`src/rtl/seg_encoder.sv`:
```
// rtl/seg_encoder.sv - sequential binary-to-seven-segment encoder (double-dabble, three digits)
//
// Converts a signed calculator result (magnitude + sign) into a 24-bit,
// three-digit segment word for the display scanner. One double-dabble bit
// per clock; the output word only changes, all at once, in the MAP state.
//
// Optional feature macro: SEG_LZB_EN (leading-zero blanking). When undefined,
// all three digits are always shown.
//
// Ports:
//   clk       rising-edge clock
//   rst       asynchronous active-low reset
//   in_valid  result available on in_value/in_neg
//   in_ready  high while idle (decoded from state only)
//   in_value  unsigned magnitude, WIDTH bits
//   in_neg    result is negative
//   seg       {digit2, digit1, digit0}, each byte {dp,g,f,e,d,c,b,a}, active-high
//   done      one-cycle pulse when seg/ovf update
//   ovf       level; seg currently shows the "Err" pattern

module seg_encoder #(
    parameter int WIDTH = 10
) (
    input  logic             clk,
    input  logic             rst,
    input  logic             in_valid,
    output logic             in_ready,
    input  logic [WIDTH-1:0] in_value,
    input  logic             in_neg,
    output logic [23:0]      seg,
    output logic             done,
    output logic             ovf
);

    localparam logic [7:0]  SEG_BLANK = 8'h00;
    localparam logic [7:0]  SEG_MINUS = 8'h40;
    localparam logic [23:0] SEG_ERR   = 24'h795050;
    localparam logic [4:0]  LAST_STEP = 5'(WIDTH - 1);

    typedef enum logic [1:0] {
        IDLE,
        SHIFT,
        MAP
    } state_t;

    state_t           state;
    state_t           state_next;
    logic [WIDTH-1:0] bin;
    logic [11:0]      bcd;
    logic [4:0]       cnt;
    logic             neg_q;
    logic             err_q;
    logic [23:0]      seg_word;

    function automatic logic [7:0] digit_code(input logic [3:0] d);
        logic [7:0] c;
        case (d)
            4'd0:    c = 8'h3F;
            4'd1:    c = 8'h06;
            4'd2:    c = 8'h5B;
            4'd3:    c = 8'h4F;
            4'd4:    c = 8'h66;
            4'd5:    c = 8'h6D;
            4'd6:    c = 8'h7D;
            4'd7:    c = 8'h07;
            4'd8:    c = 8'h7F;
            4'd9:    c = 8'h6F;
            default: c = SEG_BLANK;
        endcase
        return c;
    endfunction

    // Add 3 to every BCD nibble that is 5 or more, ahead of the shift.
    function automatic logic [11:0] dabble_adjust(input logic [11:0] b);
        logic [11:0] r;
        r = b;
        for (int i = 0; i < 3; i++) begin
            if (b[4*i +: 4] >= 4'd5) begin
                r[4*i +: 4] = b[4*i +: 4] + 4'd3;
            end
        end
        return r;
    endfunction

    always_ff @(posedge clk or negedge rst) begin
        if (!rst) begin
            state <= IDLE;
        end else begin
            state <= state_next;
        end
    end

    always_comb begin
        state_next = state;
        in_ready   = 1'b0;
        case (state)
            IDLE: begin
                in_ready = 1'b1;
                if (in_valid) begin
                    state_next = SHIFT;
                end
            end
            SHIFT: begin
                if (cnt == LAST_STEP) begin
                    state_next = MAP;
                end
            end
            MAP: begin
                state_next = IDLE;
            end
            default: begin
                state_next = IDLE;
            end
        endcase
    end

    // Segment word built from the finished BCD; only captured in MAP.
    always_comb begin
        logic       is_minus;
        logic [7:0] d2;
        logic [7:0] d1;
        logic [7:0] d0;
        // A zero magnitude never shows a minus sign.
        is_minus = neg_q && (bcd != 12'd0);
        d2 = is_minus ? SEG_MINUS : digit_code(bcd[11:8]);
        d1 = digit_code(bcd[7:4]);
        d0 = digit_code(bcd[3:0]);
`ifdef SEG_LZB_EN
        if (!is_minus && bcd[11:8] == 4'd0) begin
            d2 = SEG_BLANK;
        end
        if (bcd[11:4] == 8'd0) begin
            d1 = SEG_BLANK;
        end
`else
`endif
        seg_word = err_q ? SEG_ERR : {d2, d1, d0};
    end

    always_ff @(posedge clk or negedge rst) begin
        if (!rst) begin
            bin   <= '0;
            bcd   <= '0;
            cnt   <= '0;
            neg_q <= 1'b0;
            err_q <= 1'b0;
            seg   <= '0;
            ovf   <= 1'b0;
            done  <= 1'b0;
        end else begin
            done <= 1'b0;
            case (state)
                IDLE: begin
                    if (in_valid) begin
                        bin   <= in_value;
                        bcd   <= '0;
                        cnt   <= '0;
                        neg_q <= in_neg;
                        // Only three digits (or sign + two) fit on the display.
                        err_q <= (32'(in_value) > 32'd999) ||
                                 (in_neg && (32'(in_value) > 32'd99));
                    end
                end
                SHIFT: begin
                    {bcd, bin} <= {dabble_adjust(bcd), bin} << 1;
                    cnt        <= cnt + 5'd1;
                end
                MAP: begin
                    seg  <= seg_word;
                    ovf  <= err_q;
                    done <= 1'b1;
                end
                default: begin
                end
            endcase
        end
    end

endmodule
```
`config.mk`:
```
export PLATFORM = asap7
export DESIGN_NAME = seg_encoder
export DESIGN_NICKNAME = d
export VERILOG_FILES = /design/src/rtl/seg_encoder.sv
export SDC_FILE = /design/constraint.sdc
export NUM_CORES = 1
export LEC_CHECK = 0
export BUFFER_PORTS_ARGS = -buffer_cell BUFx3_ASAP7_75t_R
export CORE_AREA = 1 1 9.7 9.9
export CORNER = TC
export DETAILED_ROUTE_END_ITERATION = 6
export DIE_AREA = 0 0 10.7 10.9
export PLACE_DENSITY = 0.9
export SLEW_MARGIN = 0
export SYNTH_ARGS = -nofsm -noshare
export SYNTH_HDL_FRONTEND = slang
export SYNTH_SLANG_ARGS = --single-unit
```
`constraint.sdc`:
```
# times in ps, capacitances in fF
create_clock -name clk -period 314 [get_ports clk]
set_input_delay 31.4 -clock clk [delete_from_list [all_inputs] [get_ports clk]]
set_output_delay 31.4 -clock clk [all_outputs]
set_load 10 [all_outputs]
```
# Yosys cells after proc, flatten, opt, wreduce, memory -nomap -nowiden
# Memories as Yosys holds them, arrays and structs flattened.
# Cells that the tools add are included.
[word_totals]
regBits = 57
wordCells = 51
out_inout_bits = 27
rom_bits = 336
memories = 3
[memory_table]
columns = ["name", "depth", "word_bits", "rd", "rd_clocked_by_memory_dff", "wr", "line", "text"]
rows = [
  ["(name not given)", 16, 7, 1, 0, 0, "57", "case (d)"],
  ["(name not given)", 16, 7, 1, 0, 0, "57", ""],
  ["(name not given)", 16, 7, 1, 0, 0, "57", ""],
]
[classes]
magnitude_cmp = 5
n_addsub = 4
n_reduce_logical = 9
eq_ne = 5
mux = 16
[ops]
columns = ["op", "n"]
rows = [
  ["24-bit two-way mux", 1],
  ["12-bit one-hot mux with 2 select lines", 1],
  ["10-bit one-hot mux with 2 select lines", 1],
  ["4-bit by 3-bit greater-or-equal comparator with 1-bit output, second input constant", 3],
  ["12-bit two-way mux", 1],
  ["12-bit nonzero test", 1],
  ["10-bit > comparator, second input constant", 1],
  ["10-bit by 7-bit > comparator with 1-bit output, second input constant", 1],
  ["10-bit two-way mux", 1],
  ["5-bit one-hot mux with 2 select lines", 1],
  ["4-bit by 2-bit adder with 4-bit output, second input constant", 2],
  ["4-bit two-way mux", 2],
  ["8-bit two-way mux", 1],
  ["2-bit AND reduction", 3],
  ["5-bit by 1-bit adder with 5-bit output, second input constant", 1],
  ["5-bit by 4-bit == test with 1-bit output, second input constant", 1],
  ["5-bit two-way mux", 1],
  ["2-bit two-way mux", 2],
  ["2-bit inequality test, second input constant", 2],
  ["2-bit one-hot mux with 2 select lines", 1],
  ["3-bit by 2-bit adder with 3-bit output, second input constant", 1],
  ["3-bit two-way mux", 1],
  ["2-bit by 1-bit == test with 1-bit output, second input constant", 1],
  ["2-bit == test, second input constant", 1],
  ["5 further kinds", 7],
]

# Longest topological paths before layout
[depth]
ltp_word = 4
ltp_mapped = 6
depth_no_buf = 5

# Least setup slack after synthesis
# Ideal clock, no wire load.
[synth_timing]
path_kind = "reg-to-reg"
startpoint = "register bcd[10]"
endpoint = "register seg[19]"
arrival_ps = 193.5
path_slack_ps = 92.3
setup_ps = 28.2
path_stages_with_launch = 6
cell_sequence = "DFFASRHQNx1 > BUFx2 > NOR2x1 > OA21x2 > OA21x2 > OAI22x1"
[synth_via]
elab_chain_cells = 4
[synth_lines]
columns = ["item", "line", "text"]
rows = [
  ["from (decl)", "49", "logic [11:0] bcd;"],
  ["from (signal assigned)", "165", "{bcd, bin} <= {dabble_adjust(bcd), bin} << 1;"],
  ["parallel branches: the longest is 2 deep, another holds memory 16 x 7 bit", "n/a", ""],
  ["8-bit two-way mux *", "125", "d2 = is_minus ? SEG_MINUS : digit_code(bcd[11:8]);"],
  ["24-bit two-way mux *", "137", "seg_word = err_q ? SEG_ERR : {d2, d1, d0};"],
  ["to (signal assigned)", "169", "seg <= seg_word;"],
  ["to (decl)", "30", "output logic [23:0] seg,"],
]
# Mark *: on every way between the ends.
# A chain may end at the register's enable or synchronous reset.

# Final worst setup path
[layout_timing]
startpoint = "register state[1]"
endpoint = "output in_ready"
[layout_via]
elab_chain_cells = 2
[layout_lines]
columns = ["item", "line", "text"]
rows = [
  ["from (decl)", "46", "state_t state;"],
  ["from (signal assigned)", "89", "state <= state_next;"],
  ["2-bit zero test", "96", "case (state)"],
  ["1-bit two-way mux", "96", ""],
  ["to (decl)", "27", "output logic in_ready,"],
]
# Every way passes these cells.

==> results.tsv <==
metric	value	unit
status	finished clean	
peak supply drop	0.00572	V
first-pass GRT wire length	1.40	mm
P&R area growth vs syn	16.1	%
final hold violations	0	
WL final	844	um
synthesized area per cell	0.138	sq um
critical path type	reg -> out	
post-route cell area	53.8	sq um
cell area power density	22700	mW/mm^2
Pre-antenna DRT Iters	3	
Max-Slew Margin vs Limit	50.0	%
layout cell share with drive strength beyond 1	28.5	%
DIE AREA	117	sq um
number of global-route vias before repair	3104	
Die Wd	10.7	um
top post-synthesis cells by area	DFFASRHQNx1 44%, AO21x1 5.9%, OA21x2 5.5%, INVx1 4.8%, AOI21x1 4.0%	
Final Skew	6.34	ps
ant diodes	0	
clk sinks	54	
setup ws final	30.8	ps
routed length per placed instance	1.72	um
Area after DPL	52.9	sq um
I/O pin cnt	41	
Port Buffers	37	
Critical Path Max Stage Delay	90	ps
post-DP HPWL	628	um
share of the synthesized area in the top cell type	44.2	%
Synth Register Bits	54	
initial drt markers	108	
CP startpoint kind	flop	
RSZ-0062 raised after global routing	no	
Seq/Total Area, Yosys	44.2	%
fmax	3530	MHz
Tightest Pin Transition	160	ps
routed vias	3362	
CTS Buffer Depth	2	
CP dominant cell by count	BUFx3	
leak pwr	36.8	nW
Hold WC Path Type	in -> reg	
WP buf/inv	2	
Netlist cell types	35	
cts repair resizes	0	
Post-Synthesis Cells	337	
# setup viols final	0	
Starting Density	62.1	%
vias per cell	6.83	
CTS clk-pin slew, worst paths	47	ps
largest area contributor in the netlist	DFFASRHQNx1	
GR Overflow Total	0	
critical path data arrival time	252	ps
count of pins over their slew limit	0	
Worst-Skew Late Latency	58	ps
crit end category	primary output	
slowest CP cell	DFFASRHQNx1	
die height	10.9	um
CTS H-tree depth	2	
GP Congestion	0.544	
Cell Area, Synth	46.4	sq um
largest net degree at the start of global routing	55	
site row count	32	
number of remaining DRC errors	0	
MaxCap Viol Count	0	
Layout Utilization	72.1	%
total CTS buffers	5	
Final min period	283	ps
ANT nets after route	0	
Max FO, Critical Path	16	
CTS tree	built	
pre-CTS setup slack	56.7	ps
final setup TNS	0	ps
Synthesis Warnings	1	
Overall Global Routing Usage	9.02	%
CP cell instances	BUFx3 > AND2x2 > BUFx3	
final net count	441	
CP delay by family, top	flip-flops	
Core Footprint	74.6	sq um
clock root buffer	BUFx2	
final cycle utilization of the critical path	90.2	%
Worst Path Required	283	ps
[synthesized netlist by cell type (all sizes together)]
| cell | instances |
|---|---|
| AND2 | 5 |
| AND3 | 15 |
| AND4 | 7 |
| AO21 | 32 |
| AO211 | 1 |
| AO22 | 5 |
| AO221 | 1 |
| AO31 | 1 |
| AO32 | 15 |
| AOI21 | 16 |
| BUF | 26 |
| DFFASRHQN | 54 |
| INV | 54 |
| NAND2 | 13 |
| NAND3 | 1 |
| NOR2 | 11 |
| OA21 | 25 |
| OA211 | 13 |
| OA22 | 1 |
| OAI21 | 9 |
| OAI22 | 9 |
| OR2 | 5 |
| OR3 | 11 |
| OR5 | 1 |
| TIEHI | 1 |
| TIELO | 1 |
| XNOR2 | 3 |
| XOR2 | 1 |
[per-stage QoR]
step	hold slack (ps)	instances	power, mW
after floorplan	10.2	392	1.03
after global placement	56.9	479	1.12
after detailed placement	57.3	479	1.14
after CTS	2.02	491	1.22
after global routing	2.23	492	1.26
final	2.62	492	1.22
[state kept, by name, indices dropped and copies added, names as in the netlist]
register and flops:
err_q 1, ovf 1, bcd 12, bin 10, neg_q 1, seg 21
cnt 5, state 2, done 1
[power by group]
group | switching (mW) | leakage, nW | internal (mW) | total, mW
Combinational | 0.410 | 27.7 | 0.337 | 0.747
Clock | 0.0622 | 0.554 | 0.0239 | 0.0861
Sequential | 0.0993 | 8.61 | 0.291 | 0.390
Total | 0.571 | 36.8 | 0.652 | 1.22
[worst paths after layout]
check | startpoint | endpoint | slack, ps | cells after the start
worst min register to register | seg[19]$_DFFE_PN0P_ | seg[19]$_DFFE_PN0P_ | 54 | 1
worst max-delay path | state[1]$_DFFE_PN0P_ | in_ready | 31 | 3
min in group asynchronous | rst | ovf$_DFFE_PN0P_ | 5 | 2
max in group asynchronous | rst | bcd[11]$_DFFE_PN0P_ | 268 | 2
worst max register to register | state[1]$_DFFE_PN0P_ | bin[9]$_DFFE_PN0P_ | 51 | 4
worst min-delay path | in_value[6] | bin[6]$_DFFE_PN0P_ | 3 | 4
[layer usage]
| metal | share of wire (%) | wire length [um] | track usage (%) |
|---|---|---|---|
| M3 | 55 | 460 | 19.7 |
| M5 | 1.8 | 15 | 1.73 |
| M6 | 0 | 0 | 0 |
| M4 | 11 | 91 | 2.66 |
| M7 | 0 | 0 | 0 |
| M2 | 33 | 277 | 19.6 |
[worst reg2reg max path: cells and delay by family (launching register included)]
kind | cells | stage delay [ps]
compound gates | 3 | 110
flops | 1 | 90
buf+inv | 1 | 45
[cells by family after synthesis]
family                    after synthesis  share of synthesized area, %
AOI/OAI and AO/OA                     128                          30.8
buffers and inverters                  80                          9.88
xor gates and xnor gates                4                          1.38
and+or+nand+nor                        69                          13.6
DFF                                    54                          44.2
other                                   2                         0.189
[cell usage in the layout, fill, tap and decap left out, types with 11 or more instances in the layout]
cell type / Yosys / layout
BUFx2: 21 / 12
AOI21x1: 16 / 16
BUFx3: 3 / 49
NOR2x1: 11 / 11
INVx1: 51 / 51
AO32x1: 15 / 15
AO21x1: 31 / 31
OA211x2: 13 / 13
OA21x2: 25 / 25
TIEHIx1: 1 / 54
NAND2x1: 12 / 12
DFFASRHQNx1: 54 / 54
OR3x1: 11 / 11
AND3x1: 15 / 15
[cell type report]
cell class / count / area [sq um]
multi-input combinational: 201 / 21.2
fill: 384 / 20.8
sequential: 54 / 20.5
timing repair buffer: 54 / 4.65
inverter: 54 / 2.52
tie: 57 / 2.49
tap: 64 / 1.87
clock buffer: 7 / 0.510
clock inverter: 1 / 0.0729
[timing repair]
item / CTS / global route
hold buffers: 4 / 1
endpoints found under the hold margin: 56 / 1
setup buffers: 0 / 0
No activity file was read; power rests on OpenSTA's default activity.
